$ cat src/rtl/mem_ctrl_pkg.sv
// mem_ctrl_pkg: shared state encoding and defaults for the MEM-stage memory sequencer
package mem_ctrl_pkg;
  typedef enum logic [1:0] {
    ST_IDLE = 2'd0,
    ST_BUSY = 2'd1,
    ST_DONE = 2'd2
  } state_t;
  localparam int DEF_TIMEOUT = 64;
endpackage

$ cat src/rtl/mem_wait_timer.sv
// mem_wait_timer: counts BUSY cycles and flags the last one before an abort
module mem_wait_timer
  import mem_ctrl_pkg::*;
#(
  parameter int TIMEOUT = DEF_TIMEOUT
) (
  input  logic clk,
  input  logic rst_n,
  input  logic clear_i,
  input  logic enable_i,
  output logic expired_o
);
  localparam int W = $clog2(TIMEOUT);
  localparam logic [W-1:0] LAST = W'(TIMEOUT - 1);
  logic [W-1:0] cnt_q, cnt_d;
  always_comb cnt_d = clear_i ? '0 : enable_i ? cnt_q + W'(1) : cnt_q;
  always_ff @(posedge clk) cnt_q <= !rst_n ? '0 : cnt_d;
  assign expired_o = cnt_q == LAST;
endmodule

$ cat src/rtl/mem_stage_ctrl.sv
// mem_stage_ctrl: stalls the pipeline around a req/ack data-memory access with timeout abort
module mem_stage_ctrl
  import mem_ctrl_pkg::*;
#(
  parameter int DATA_W  = 32,
  parameter int TIMEOUT = DEF_TIMEOUT,
  parameter int CNT_W   = 16
) (
  input  logic              clk,
  input  logic              rst_n,
  input  logic              MemtoRegM,
  input  logic              MemWriteM,
  input  logic [DATA_W-1:0] ALUOutM,
  input  logic [DATA_W-1:0] WriteDataM,
  input  logic              mem_ack,
  input  logic              mem_err,
  input  logic [DATA_W-1:0] mem_rdata,
  output logic              mem_req,
  output logic              mem_we,
  output logic [DATA_W-1:0] mem_addr,
  output logic [DATA_W-1:0] mem_wdata,
  output logic              StallM,
  output logic              FlushW,
  output logic [DATA_W-1:0] ReadDataM,
  output logic              mem_fault,
  output logic [CNT_W-1:0]  stall_cnt
);
  state_t            state_q;
  logic              req_q, we_q, fault_q;
  logic [DATA_W-1:0] addr_q, wdata_q, rdata_q;
  logic [CNT_W-1:0]  cnt_q;
  logic              access, busy, expired;
  assign access = MemtoRegM | MemWriteM;
  assign busy   = state_q == ST_BUSY;
  assign StallM = (state_q == ST_IDLE && access) || busy;
  assign FlushW = StallM;
  mem_wait_timer #(.TIMEOUT(TIMEOUT)) u_timer (
    .clk      (clk),
    .rst_n    (rst_n),
    .clear_i  (!busy),
    .enable_i (busy),
    .expired_o(expired)
  );
  // DONE always falls back to IDLE, so a still-asserted access is not re-issued
  always_ff @(posedge clk) begin
    if (!rst_n) begin
      state_q <= ST_IDLE;
      req_q   <= 1'b0;
      we_q    <= 1'b0;
      addr_q  <= '0;
      wdata_q <= '0;
      rdata_q <= '0;
      fault_q <= 1'b0;
      cnt_q   <= '0;
    end else begin
      if (StallM && cnt_q != '1) cnt_q <= cnt_q + CNT_W'(1);
      case (state_q)
        ST_IDLE: if (access) begin
          state_q <= ST_BUSY;
          req_q   <= 1'b1;
          we_q    <= MemWriteM;
          addr_q  <= ALUOutM;
          wdata_q <= WriteDataM;
        end
        ST_BUSY: if (mem_ack) begin
          state_q <= ST_DONE;
          req_q   <= 1'b0;
          if (!we_q) rdata_q <= mem_rdata;
          if (mem_err) fault_q <= 1'b1;
        end else if (expired) begin
          state_q <= ST_DONE;
          req_q   <= 1'b0;
          rdata_q <= '0;
          fault_q <= 1'b1;
        end
        default: state_q <= ST_IDLE;
      endcase
    end
  end
  assign mem_req   = req_q;
  assign mem_we    = we_q;
  assign mem_addr  = addr_q;
  assign mem_wdata = wdata_q;
  assign ReadDataM = rdata_q;
  assign mem_fault = fault_q;
  assign stall_cnt = cnt_q;
endmodule

$ cat config.mk
export PLATFORM = ihp-sg13g2
export DESIGN_NAME = mem_stage_ctrl
export DESIGN_NICKNAME = d
export VERILOG_FILES = /design/src/rtl/mem_ctrl_pkg.sv /design/src/rtl/mem_wait_timer.sv /design/src/rtl/mem_stage_ctrl.sv
export SDC_FILE = /design/constraint.sdc
export NUM_CORES = 1
export LEC_CHECK = 0
export BUFFER_PORTS_ARGS = -buffer_cell sg13g2_buf_1
export CORE_MARGIN = 20
export CORE_UTILIZATION = 55
export CTS_BUF_LIST = sg13g2_buf_4
export DETAILED_ROUTE_END_ITERATION = 6
export PLACE_DENSITY_LB_ADDON = 0.1
export SLEW_MARGIN = 20
export SYNTH_ARGS = -nofsm -noshare
export SYNTH_HDL_FRONTEND = slang
export SYNTH_SLANG_ARGS = --single-unit
$ cat constraint.sdc
create_clock -name clk -period 3.05 [get_ports clk]
set_input_delay 0 -clock clk [delete_from_list [all_inputs] [get_ports clk]]
set_output_delay 0 -clock clk [all_outputs]
set_load 0.02 [all_outputs]
==> impl_metrics.sql, run 1 <==
INSERT INTO impl_metrics (metric_group, metric, value, unit) VALUES
('detailed_routing', 'drt_drc_violations_left', '0', ''),
('detailed_routing', 'drtIter0Drc', '342', ''),
('sta', 'fmax', '0.646', 'GHz'),
('global_route', 'grt_pass1_vias', '5477', ''),
('power_and_ir_drop', 'power.static_leakage', '258', 'nW'),
('sta', 'finalWorstSetupSlack', '1.50', 'ns'),
('synthesis', 'synth_top_area_share', '0.617', ''),
('setup_path', 'setup.worst_path.start_class', 'flop', ''),
('synthesis', 'synth_cell_type_count', '30', ''),
('sta', 'hold_violations', '0', ''),
('die', 'die_height', '173', 'µm'),
('placed_design', 'routabilityCongestion', '0.594', ''),
('global_route', 'grt_start_max_net_pins', '17', ''),
('global_route', 'grt_first_pass_wirelength', '40200', 'µm'),
('clock_network', 'htree_num_levels', '5', ''),
('power_and_ir_drop', 'power-per-cell-area', '257', 'nW/µm²'),
('die', 'placementRows', '34', ''),
('die', 'die-width', '173', 'µm'),
('die', 'initial_utilization', '0.572', ''),
('sta', 'timing.setup.tns', '0', 'ns'),
('sta', 'fanout_violations', '1', ''),
('sta', 'setup-violations-final', '0', ''),
('synthesis', 'syn-instance-count', '567', ''),
('synthesis', 'synth_area_leaders', 'sg13g2_dfrbpq_1 (62%), sg13g2_nand2_1 (12%), sg13g2_a21oi_1 (6.8%)', ''),
('synthesis', 'netlist_top_cells_count', 'sg13g2_nand2_1 (166), sg13g2_dfrbpq_1 (123), sg13g2_a21oi_1 (73), sg13g2_inv_1 (41), sg13g2_o21ai_1 (38)', ''),
('outcome', 'result_of_the_run', 'complete, but fails checks', ''),
('hold_path', 'hp-class', 'in -> reg', ''),
('detailed_routing', 'via_count', '5559', ''),
('die', 'i_o_pins', '219', ''),
('clock_network', 'cts_setup_buffers', '0', ''),
('sta', 'final.setup_skew', '0.0137', 'ns'),
('setup_path', 'reg2reg_setup_slack', '1.50', 'ns'),
('clock_network', 'clock_sink_count', '123', ''),
('detailed_routing', 'drtPass1Iterations', '4', ''),
('global_route', 'initial_antenna_violation_count', '0', ''),
('placed_design', 'detailed_place_hpwl', '17700', 'µm'),
('synthesis', 'yosys.cell_count.top_type', 'sg13g2_nand2_1', ''),
('die', 'floorplan.tapcells', '0', ''),
('setup_path', 'required_time_of_the_critical_path', '3.29', 'ns'),
('sta', 'worst_slew_pin_slew', '0.278', 'ns'),
('detailed_routing', 'route.final.wire_length', '26400', 'µm'),
('cells_and_area', 'fillers', '618', ''),
('die', 'core_area', '17100', 'µm²'),
('clock_network', 'cts_clk_pin_slew_worst_paths', '0.04', 'ns'),
('sta', 'rsz0062_at_grt', 'false', ''),
('sta', 'post-route-period-util', '0.508', ''),
('setup_path', 'timing.critical_path.from', 'state_q[1]', ''),
('outcome', 'violations', 'max-fanout violations', ''),
('setup_path', 'r2r-start', 'state_q[1]', ''),
('placed_design', 'place_ws', '1.56', 'ns'),
('clock_network', 'cts.root.buffer_cell', 'sg13g2_buf_4', ''),
('sta', 'slew_headroom', '0.889', ''),
('sta', 'fin_crit', '1.55', 'ns'),
('detailed_routing', 'post_drt_wl_per_cell', '24.7', 'µm'),
('global_route', 'grt_util_all_layers', '0.118', ''),
('synthesis', 'ys_seq_elements', '123', ''),
('cells_and_area', 'num-nets-final', '1169', ''),
('synthesis', 'ys_dominant_reg_cell', 'sg13g2_dfrbpq_1', ''),
('clock_network', 'clock_tree_from_tritoncts', 'built', ''),
('synthesis', 'synth.yosys.seq_area_share', '0.617', ''),
('run', 'max_cap_viol_count', '0', ''),
('clock_network', 'cts_buffer_depth', '3', ''),
('synthesis', 'synthesis.area', '9770', 'µm²'),
('synthesis', 'syn_avg_cell_area', '17.2', 'µm²'),
('synthesis', 'warnings_from_yosys', '1', ''),
('detailed_routing', 'final_antenna_net_count', '0', ''),
('setup_path', 'endpoint_of_the_most_critical_setup_path', 'mem_wdata[31]', ''),
('setup_path', 'setup.worst_path.end_class', 'flop', ''),
('synthesis', 'synth_top_cell_by_area', 'sg13g2_dfrbpq_1', ''),
('setup_path', 'timing.critical_path.fanout_max', '8', ''),
('sta', 'count_of_final_max_slew_check_failures', '0', '');
[power by group]
| group | total, mW | switching, mW | internal [mW] |
|---|---|---|---|
| sequential | 2.33 | 0.0331 | 2.30 |
| combinational | 0.406 | 0.237 | 0.169 |
| clock | 1.03 | 0.439 | 0.589 |
[through the flow]
step / power, mW / hold slack [ns] / utilization / cells / area (µm²)
after CTS: 3.75 / 0.0613 / 0.857 / 1070 / 14600
after floorplan: 2.54 / 0.0956 / - / 689 / 10700
after global placement: 2.65 / 0.156 / 0.716 / 914 / 12200
final: 3.76 / 0.0772 / 0.857 / 1070 / 14600
after global routing: 3.89 / 0.0834 / 0.857 / 1070 / 14600
after detailed placement: 2.66 / 0.161 / 0.716 / 914 / 12200
[final cells by class]
class | count | area, µm² | area share
Multi-Input combinational cell | 367 | 3210 | 0.219
Inverter | 41 | 223 | 0.0152
Clock inverter | 5 | 27.2 | 0.00186
Sequential cell | 123 | 6030 | 0.411
Timing Repair Buffer | 362 | 3550 | 0.243
Clock buffer | 49 | 711 | 0.0486
Tie cell | 123 | 893 | 0.0610
[registers in the layout (all words and copies together) (netlist names)]
signal / count
ReadDataM: 32
mem_addr: 32
mem_fault: 1
mem_req: 1
mem_wdata: 32
mem_we: 1
stall_cnt: 16
state_q: 2
u_timer.cnt_q: 6
[worst max-delay path, cell delays in order, from the launching register on]
cell and delay [ns]:
sg13g2_dfrbpq_1 0.26, sg13g2_nor3_2 0.28, sg13g2_buf_1 0.20, sg13g2_buf_1 0.15
sg13g2_buf_1 0.15, sg13g2_buf_1 0.20, sg13g2_nand2_1 0.09, sg13g2_a21oi_1 0.09
[how the worst min path moves through the flow]
stage | from | end | slack, ns | depth (start not counted)
2_1_floorplan | mem_rdata[0] | ReadDataM[0] | 0.1 | 2
3_3_place_gp | mem_rdata[30] | ReadDataM[30] | 0.16 | 3
3_5_place_dp | mem_rdata[25] | ReadDataM[25] | 0.16 | 3
4_1_cts | MemtoRegM | mem_wdata[15] | 0.06 | 5
5_1_grt | MemtoRegM | mem_wdata[14] | 0.08 | 5
6_report | MemtoRegM | mem_wdata[12] | 0.08 | 5
[placed cells by master, fill, tap and decap left out]
cell / synthesis / layout
sg13g2_a21o_1: 1 / 1
sg13g2_a21oi_1: 73 / 73
sg13g2_a221oi_1: 2 / 2
sg13g2_and2_1: 7 / 7
sg13g2_and3_1: 2 / 2
sg13g2_and4_1: 3 / 3
sg13g2_buf_1: 17 / 260
sg13g2_buf_4: 3 / 49
sg13g2_dfrbpq_1: 123 / 123
sg13g2_dlygate4sd3_1: 0 / 102
sg13g2_inv_1: 41 / 46
sg13g2_mux2_1: 9 / 9
sg13g2_nand2_1: 166 / 166
sg13g2_nand2b_1: 2 / 2
sg13g2_nand3_1: 5 / 5
sg13g2_nand3b_1: 3 / 3
sg13g2_nand4_1: 6 / 6
sg13g2_nor2_1: 23 / 23
sg13g2_nor2_2: 1 / 1
sg13g2_nor2b_1: 4 / 4
sg13g2_nor3_1: 9 / 9
sg13g2_nor3_2: 2 / 2
sg13g2_nor4_1: 1 / 1
sg13g2_nor4_2: 2 / 2
sg13g2_o21ai_1: 38 / 38
sg13g2_or3_1: 2 / 2
sg13g2_or4_1: 1 / 1
sg13g2_tiehi: 1 / 123
sg13g2_xnor2_1: 2 / 2
sg13g2_xor2_1: 3 / 3
[kinds of logic (layout without fill, tap and decap cells)]
| logic type | count (synthesis) | after routing | synth area share |
|---|---|---|---|
| AND/OR/NAND/NOR | 239 | 239 | 0.197 |
| flip-flops | 123 | 123 | 0.617 |
| AO/OA/AOI/OAI | 114 | 114 | 0.107 |
| buffers and inverters | 76 | 457 | 0.0539 |
| multiplexers | 9 | 9 | 0.0167 |
| XOR/XNOR | 5 | 5 | 0.00743 |
| other | 1 | 123 | 0.000743 |
[per-layer routing]
metal	global-route usage	share of wire	wire length [µm]	vias to the layer above
Metal4	0.00434	0.051	1350	0
Metal2	0.347	0.59	15700	2524
Metal5	0	0	0	-
Metal3	0.148	0.35	9390	221
Metal1	-	-	-	2814
[what timing repair did]
action	4_1_cts	5_1_grt
resized for setup	0	0
hold endpoints to repair	108	0
hold buffers	102	0
(Power assumes the default switching activity.)
==> run 2: changes to the inputs <==
Settings changed: CORE_UTILIZATION 55 to 51.
Clock period 3.05 ns to 1.5 ns, I/O delays scaled along.
==> run 2 against run 1 <==
The run still ends with max-fanout violations unresolved. Cell count rose by 0.84%. Sequential cell count did not move. Global-route usage fell by 0.96 points. Critical path depth fell by 1. Fmax rose by 20%. Wire length fell by 2.6%. Sequential share of layout area fell by 0.33 points. Via count fell by 2.1%. First-iteration DRC count fell by 29%. Critical path type unchanged. Largest power group unchanged.
==> impl_metrics.sql, run 2 (synthesized netlist as in run 1, its figures left out) <==
INSERT INTO impl_metrics (metric_group, metric, value, unit) VALUES
('clock_network', 'cts_setup_buffers', '0', ''),
('global_route', 'initial_antenna_violation_count', '0', ''),
('clock_network', 'clkLatencyLatePin', '0.37', 'ns'),
('detailed_routing', 'drtPass1Iterations', '4', ''),
('hold_path', 'hold_path_stages', '5', ''),
('clock_network', 'cts_buffer_depth', '3', ''),
('detailed_routing', 'final_antenna_net_count', '0', ''),
('sta', 'timing.setup.tns', '0', 'ns'),
('setup_path', 'cp_data_arrival_time', '1.52', 'ns'),
('sta', 'finalWorstSetupSlack', '0.210', 'ns'),
('placed_design', 'numPortBuffers', '218', ''),
('die', 'placementRows', '35', ''),
('setup_path', 'timing.critical_path.fanout_max', '8', ''),
('power_and_ir_drop', 'power.static_leakage', '328', 'nW'),
('global_route', 'grt_overflow_total', '0', ''),
('detailed_routing', 'drt_drc_violations_left', '0', ''),
('cells_and_area', 'final_area', '14800', 'µm²'),
('sta', 'hold_violations', '0', ''),
('placed_design', 'routabilityCongestion', '0.540', ''),
('cells_and_area', 'ff_latch_area', '6030', 'µm²'),
('die', 'initial_utilization', '0.534', ''),
('cells_and_area', 'layout_commonest_cell', 'sg13g2_buf_1', ''),
('placed_design', 'detailed_place_hpwl', '18500', 'µm'),
('die', 'die_height', '178', 'µm'),
('setup_path', 'required_time_of_the_critical_path', '1.73', 'ns'),
('detailed_routing', 'post_drt_wl_per_cell', '23.9', 'µm'),
('cells_and_area', 'fillers', '696', ''),
('cells_and_area', 'layout.core_utilization', '0.807', ''),
('sta', 'setup-violations-final', '0', ''),
('clock_network', 'cts.root.buffer_cell', 'sg13g2_buf_4', ''),
('clock_network', 'clock_sink_count', '123', ''),
('die', 'floorplan.die_area', '31800', 'µm²'),
('cells_and_area', 'syn_to_final_growth', '51.1', '%'),
('clock_network', 'htree_num_levels', '5', ''),
('hold_path', 'hp-class', 'in -> reg', ''),
('cells_and_area', 'combined_area_of_the_multi_input_logic_cells', '3210', 'µm²'),
('global_route', 'grt_pass1_vias', '5587', ''),
('run', 'max_cap_viol_count', '0', ''),
('die', 'floorplan.tapcells', '0', ''),
('clock_network', 'clock_tree_from_tritoncts', 'built', ''),
('placed_design', 'place_ws', '0.213', 'ns'),
('setup_path', 'worstRegToRegCells', '6', ''),
('setup_path', 'setup.worst_path.end_class', 'flop', ''),
('cells_and_area', 'num-nets-final', '1178', ''),
('sta', 'worst_slew_pin_slew', '0.423', 'ns'),
('clock_network', 'cts.repair.resized', '0', ''),
('global_route', 'grt_start_max_net_pins', '17', ''),
('sta', 'fanout_violations', '1', ''),
('sta', 'rsz0062_at_grt', 'false', ''),
('sta', 'fin_crit', '1.29', 'ns'),
('clock_network', 'cts_clk_pin_slew_worst_paths', '0.04', 'ns'),
('clock_network', 'cts_buffers', '49', ''),
('cells_and_area', 'final_layout_size_suffix_gt1_frac', '0.0584', ''),
('placed_design', 'place_area', '12400', 'µm²'),
('setup_path', 'setup.worst_path.start_class', 'flop', ''),
('outcome', 'violations', 'max-fanout violations', ''),
('die', 'die-width', '178', 'µm'),
('global_route', 'grt_first_pass_wirelength', '39200', 'µm'),
('power_and_ir_drop', 'vdd_ir_drop_max', '7620', 'µV'),
('die', 'core_area', '18300', 'µm²'),
('outcome', 'result_of_the_run', 'complete, but fails checks', ''),
('sta', 'fmax', '0.775', 'GHz'),
('sta', 'count_of_final_max_slew_check_failures', '0', ''),
('detailed_routing', 'route.final.wire_length', '25800', 'µm'),
('detailed_routing', 'drtIter0Drc', '244', ''),
('sta', 'post-route-period-util', '0.860', ''),
('setup_path', 'path_class', 'reg -> reg', ''),
('cells_and_area', 'n_antenna_cell', '0', ''),
('sta', 'slew_headroom', '0.831', ''),
('detailed_routing', 'post_drt_via_cell_ratio', '5.04', ''),
('power_and_ir_drop', 'power-per-cell-area', '519', 'nW/µm²'),
('sta', 'final.setup_skew', '0.0130', 'ns'),
('cells_and_area', 'most-common-layout-cells', 'sg13g2_buf_1 (262), sg13g2_nand2_1 (166), sg13g2_dfrbpq_1 (123), sg13g2_tiehi (123), sg13g2_dlygate4sd3_1 (100)', ''),
('die', 'i_o_pins', '219', ''),
('global_route', 'grt_util_all_layers', '0.109', ''),
('detailed_routing', 'via_count', '5442', '');
run 2: cell count changes in the layout (fill, tap and decap cells not counted):
cell	previous run	this run
sg13g2_buf_8	0	3
sg13g2_buf_1	260	262
sg13g2_buf_2	0	4
sg13g2_dlygate4sd3_1	102	100
sg13g2_buf_4	49	51
run 2: worst max-delay path, stage by stage (launching register included):
cell	delay (ns)
sg13g2_dfrbpq_1	0.28
sg13g2_or3_1	0.27
sg13g2_buf_4	0.19
sg13g2_buf_8	0.09
sg13g2_buf_1	0.15
sg13g2_nand2_1	0.08
sg13g2_a21oi_1	0.10
run 2: report_power, final:
part	switching [mW]	total [mW]	internal [mW]
clock	0.882	2.08	1.20
sequential	0.0666	4.74	4.67
combinational	0.479	0.844	0.365
run 2: what timing repair did:
item                       in CTS  in global routing
hold endpoints to repair      104                  0
hold buffers                  100                  0
setup endpoints to repair       0                  0
run 2: path summary, 6_finish.rpt:
path,startpoint,endpoint,slack [ns]
min reg2reg,ReadDataM[9],ReadDataM[9],0.29
max reg2reg,state_q[1],mem_addr[9],0.21
max,state_q[1],mem_addr[9],0.21
min,MemtoRegM,stall_cnt[3],0.12
run 2: layout make-up:
| cell class | instances | share of cell area |
|---|---|---|
| inverters | 41 | 0.0151 |
| repair buffers | 371 | 0.249 |
| multi-input cells | 367 | 0.218 |
| clock inverters | 5 | 0.00184 |
| flip-flops and latches | 123 | 0.408 |
| clock buffers | 49 | 0.0482 |
| tie cells | 123 | 0.0605 |
run 2: metal layers:
| metal | GRT usage | wire, µm |
|---|---|---|
| Metal2 | 0.307 | 15200 |
| Metal3 | 0.147 | 9840 |
| Metal4 | 0.000429 | 667 |
| Metal5 | 0 | 6 |
run 2: through the flow:
step	instances	hold WS (ns)	power, mW
final	1079	0.117	7.66
after global routing	1079	0.122	7.94
after CTS	1079	0.103	7.65
after detailed placement	925	0.160	5.44
after global placement	924	0.155	5.42
after floorplan	689	0.0956	5.15
==> run 3: changes to the inputs <==
Settings changed: CORE_UTILIZATION 51 to 52, SYNTH_HIERARCHICAL from default to 1.
==> run 3 against run 2 <==
Largest power group unchanged. Sequential cell count did not move. The flow still finishes with violations (max-fanout violations). Die area rose by 2.5%. Register-to-register slack got worse by 0.11 ns. Critical path depth rose by 2.
==> impl_metrics.sql, run 3 <==
INSERT INTO impl_metrics (metric_group, metric, value, unit) VALUES
('power_and_ir_drop', 'vdd_ir_drop_max', '7910', 'µV'),
('setup_path', 'worstPathCellList', 'and3_1, and4_1, nand2b_1, a21oi_2, buf_4, buf_2, nand3_1, a21oi_1', ''),
('sta', 'rsz0062_at_grt', 'false', ''),
('die', 'placementRows', '36', ''),
('sta', 'fanout_violations', '1', ''),
('synthesis', 'synth.yosys.seq_area_share', '0.586', ''),
('cells_and_area', 'n_antenna_cell', '0', ''),
('setup_path', 'critical_path.n_buffers_inverters', '2', ''),
('setup_path', 'cp_data_arrival_time', '1.64', 'ns'),
('synthesis', 'syn-instance-count', '512', ''),
('synthesis', 'syn_avg_cell_area', '20.1', 'µm²'),
('run', 'max_cap_viol_count', '0', ''),
('power_and_ir_drop', 'sw_frac_of_total', '0.183', ''),
('detailed_routing', 'drtIter0Drc', '284', ''),
('sta', 'slew_headroom', '0.883', ''),
('power_and_ir_drop', 'pwr-share-comb', '0.122', ''),
('synthesis', 'synth_cell_type_count', '33', ''),
('detailed_routing', 'post_drt_via_cell_ratio', '5.23', ''),
('cells_and_area', 'ff_latch_area', '6030', 'µm²'),
('synthesis', 'synthesis.area', '10300', 'µm²'),
('clock_network', 'cts_buffers', '49', ''),
('synthesis', 'synth_top_area_share', '0.586', ''),
('synthesis', 'netlist_top_cells_count', 'sg13g2_dfrbpq_1 (123), sg13g2_and2_1 (71), sg13g2_mux2_1 (68), sg13g2_a21oi_1 (50), sg13g2_nand3_1 (39)', ''),
('outcome', 'result_of_the_run', 'complete, but fails checks', ''),
('detailed_routing', 'metal4_length', '699', 'µm'),
('detailed_routing', 'routed-wl-metal3', '10700', 'µm'),
('die', 'initial_utilization', '0.539', ''),
('cells_and_area', 'syn_to_final_growth', '47.4', '%'),
('die', 'floorplan.die_area', '32600', 'µm²'),
('global_route', 'grt_overflow_total', '0', ''),
('sta', 'fmax', '0.715', 'GHz'),
('clock_network', 'clkLatencyLatePin', '0.38', 'ns'),
('power_and_ir_drop', 'power_report.internal_total', '6.34', 'mW'),
('placed_design', 'numPortBuffers', '218', ''),
('global_route', 'grt_start_max_net_pins', '17', ''),
('detailed_routing', 'wl_metal2', '15500', 'µm'),
('detailed_routing', 'drtPass1Iterations', '5', ''),
('clock_network', 'cts.root.buffer_cell', 'sg13g2_buf_4', ''),
('detailed_routing', 'post_drt_wl_per_cell', '26.3', 'µm'),
('setup_path', 'path_class', 'reg -> reg', ''),
('synthesis', 'synth_area_leaders', 'sg13g2_dfrbpq_1 (59%), sg13g2_mux2_1 (12%), sg13g2_and2_1 (6.3%)', ''),
('die', 'die-width', '181', 'µm'),
('setup_path', 'required_time_of_the_critical_path', '1.74', 'ns'),
('outcome', 'violations', 'max-fanout violations', ''),
('sta', 'setup-violations-final', '0', ''),
('die', 'core_area', '19100', 'µm²'),
('sta', 'worst_slew_pin_slew', '0.293', 'ns'),
('power_and_ir_drop', 'power.share.sequential', '0.607', ''),
('die', 'i_o_pins', '219', ''),
('cells_and_area', 'layout_commonest_cell', 'sg13g2_buf_1', ''),
('setup_path', 'cpLargestDelayFamily', 'simple AND/OR/NAND/NOR gates', ''),
('die', 'die_height', '181', 'µm'),
('synthesis', 'warnings_from_yosys', '4', ''),
('sta', 'final.setup_skew', '0.00744', 'ns'),
('clock_network', 'cts_buffer_depth', '3', ''),
('setup_path', 'crit_path_top_delay_cell', 'sg13g2_dfrbpq_1', ''),
('synthesis', 'synth_top_cell_by_area', 'sg13g2_dfrbpq_1', ''),
('clock_network', 'cts_clk_pin_slew_worst_paths', '0.04', 'ns'),
('sta', 'hold_violations', '0', ''),
('detailed_routing', 'route.final.wire_length', '26800', 'µm'),
('detailed_routing', 'via_count', '5325', ''),
('die', 'floorplan.tapcells', '0', ''),
('synthesis', 'yosys.cell_count.top_type', 'sg13g2_dfrbpq_1', ''),
('global_route', 'grt_first_pass_wirelength', '41100', 'µm'),
('sta', 'fin_crit', '1.40', 'ns'),
('setup_path', 'setup.worst_path.end_class', 'flop', ''),
('global_route', 'initial_antenna_violation_count', '0', ''),
('power_and_ir_drop', 'power.static_leakage', '356', 'nW'),
('cells_and_area', 'combined_area_of_the_multi_input_logic_cells', '3850', 'µm²'),
('cells_and_area', 'num-nets-final', '1118', ''),
('global_route', 'grt_util_all_layers', '0.111', ''),
('setup_path', 'setup.worst_path.start_class', 'flop', ''),
('power_and_ir_drop', 'power_frac_clock', '0.271', ''),
('cells_and_area', 'final_layout_size_suffix_gt1_frac', '0.0628', ''),
('cells_and_area', 'fillers', '756', ''),
('placed_design', 'detailed_place_hpwl', '18600', 'µm'),
('hold_path', 'hp-class', 'in -> reg', ''),
('synthesis', 'ys_seq_elements', '123', ''),
('synthesis', 'ys_dominant_reg_cell', 'sg13g2_dfrbpq_1', ''),
('sta', 'post_route_hold_slack', '0.0320', 'ns'),
('global_route', 'grt_pass1_vias', '5615', ''),
('sta', 'post-route-period-util', '0.933', ''),
('cells_and_area', 'most-common-layout-cells', 'sg13g2_buf_1 (259), sg13g2_dfrbpq_1 (123), sg13g2_tiehi (123)', ''),
('clock_network', 'clock_sink_count', '123', ''),
('detailed_routing', 'final_antenna_net_count', '0', ''),
('cells_and_area', 'layout.core_utilization', '0.794', ''),
('sta', 'count_of_final_max_slew_check_failures', '0', ''),
('power_and_ir_drop', 'total_switching_power', '1.42', 'mW'),
('setup_path', 'max_stage_delay', '0.23', 'ns'),
('detailed_routing', 'drt_drc_violations_left', '0', ''),
('clock_network', 'clock_tree_from_tritoncts', 'built', ''),
('power_and_ir_drop', 'power-per-cell-area', '512', 'nW/µm²'),
('setup_path', 'timing.critical_path.fanout_max', '8', ''),
('placed_design', 'routabilityCongestion', '0.597', ''),
('clock_network', 'htree_num_levels', '5', '');
-- run 3: cell type report --
| class | count | area share |
|---|---|---|
| multi-input combinational | 346 | 0.254 |
| tie | 123 | 0.0589 |
| sequential | 123 | 0.398 |
| clock inverter | 5 | 0.00180 |
| clock buffer | 49 | 0.0470 |
| inverter | 6 | 0.00216 |
| timing repair buffer | 367 | 0.238 |
-- run 3: metal layers --
layer,part of all wire,up-vias,GRT usage
Metal2,0.58,2458,0.308
Metal1,-,2741,-
Metal3,0.40,126,0.153
Metal5,0,-,0
Metal4,0.026,0,0.00205
-- run 3: final timing paths --
| kind | start | end | slack (ns) | depth (start not counted) |
|---|---|---|---|---|
| max | u_timer/cnt_q[2] | ReadDataM[6] | 0.10 | 8 |
| min | MemtoRegM | mem_we | 0.03 | 4 |
| max reg2reg | u_timer/cnt_q[2] | ReadDataM[6] | 0.10 | 8 |
| min reg2reg | mem_req | mem_req | 0.30 | 2 |
-- run 3: logic make-up after synthesis --
kind of cell | after synthesis | share of synthesized area
AND/OR/NAND/NOR | 213 | 0.194
flip-flops | 123 | 0.586
multiplexers | 68 | 0.120
AO/OA/AOI/OAI | 61 | 0.0549
buffers and inverters | 41 | 0.0380
XOR/XNOR | 4 | 0.00565
other | 2 | 0.00141
-- run 3: stage by stage --
step           std cells  power, mW  cell area [µm²]  setup TNS, ns  setup slack, ns
5_1_grt             1019       8.03            15100              0         0.000991
6_report            1019       7.76            15100              0            0.101
3_3_place_gp         865       5.48            12800              0           0.0801
3_5_place_dp         865       5.51            12800        -0.0127          -0.0127
4_1_cts             1019       7.73            15100              0           0.0105
2_1_floorplan        633       5.27            11200              0            0.323
-- run 3: worst register-to-register path: stages, from the launching register on --
cell and delay, ns:
sg13g2_dfrbpq_1 0.23, sg13g2_and3_1 0.15, sg13g2_and4_1 0.19, sg13g2_nand2b_1 0.10
sg13g2_a21oi_2 0.12, sg13g2_buf_4 0.14, sg13g2_buf_2 0.12, sg13g2_nand3_1 0.10
sg13g2_a21oi_1 0.13
-- run 3: repair_timing --
| item | 4_1_cts | 5_1_grt |
|---|---|---|
| hold buffers | 100 | 0 |
| setup buffers | 0 | 0 |
| hold endpoints to repair | 103 | 0 |
| resized for setup | 1 | 7 |
| endpoints found under the setup margin | 6 | 29 |
-- run 3: power groups by stage --
stage | combinational (mW) | sequential [mW] | clock (mW)
floorplan | 0.433 | 4.84 | 0
global placement | 0.740 | 4.74 | 0
detailed placement | 0.756 | 4.75 | 0
CTS | 0.924 | 4.70 | 2.11
global route | 1.02 | 4.72 | 2.29
finish | 0.947 | 4.71 | 2.11
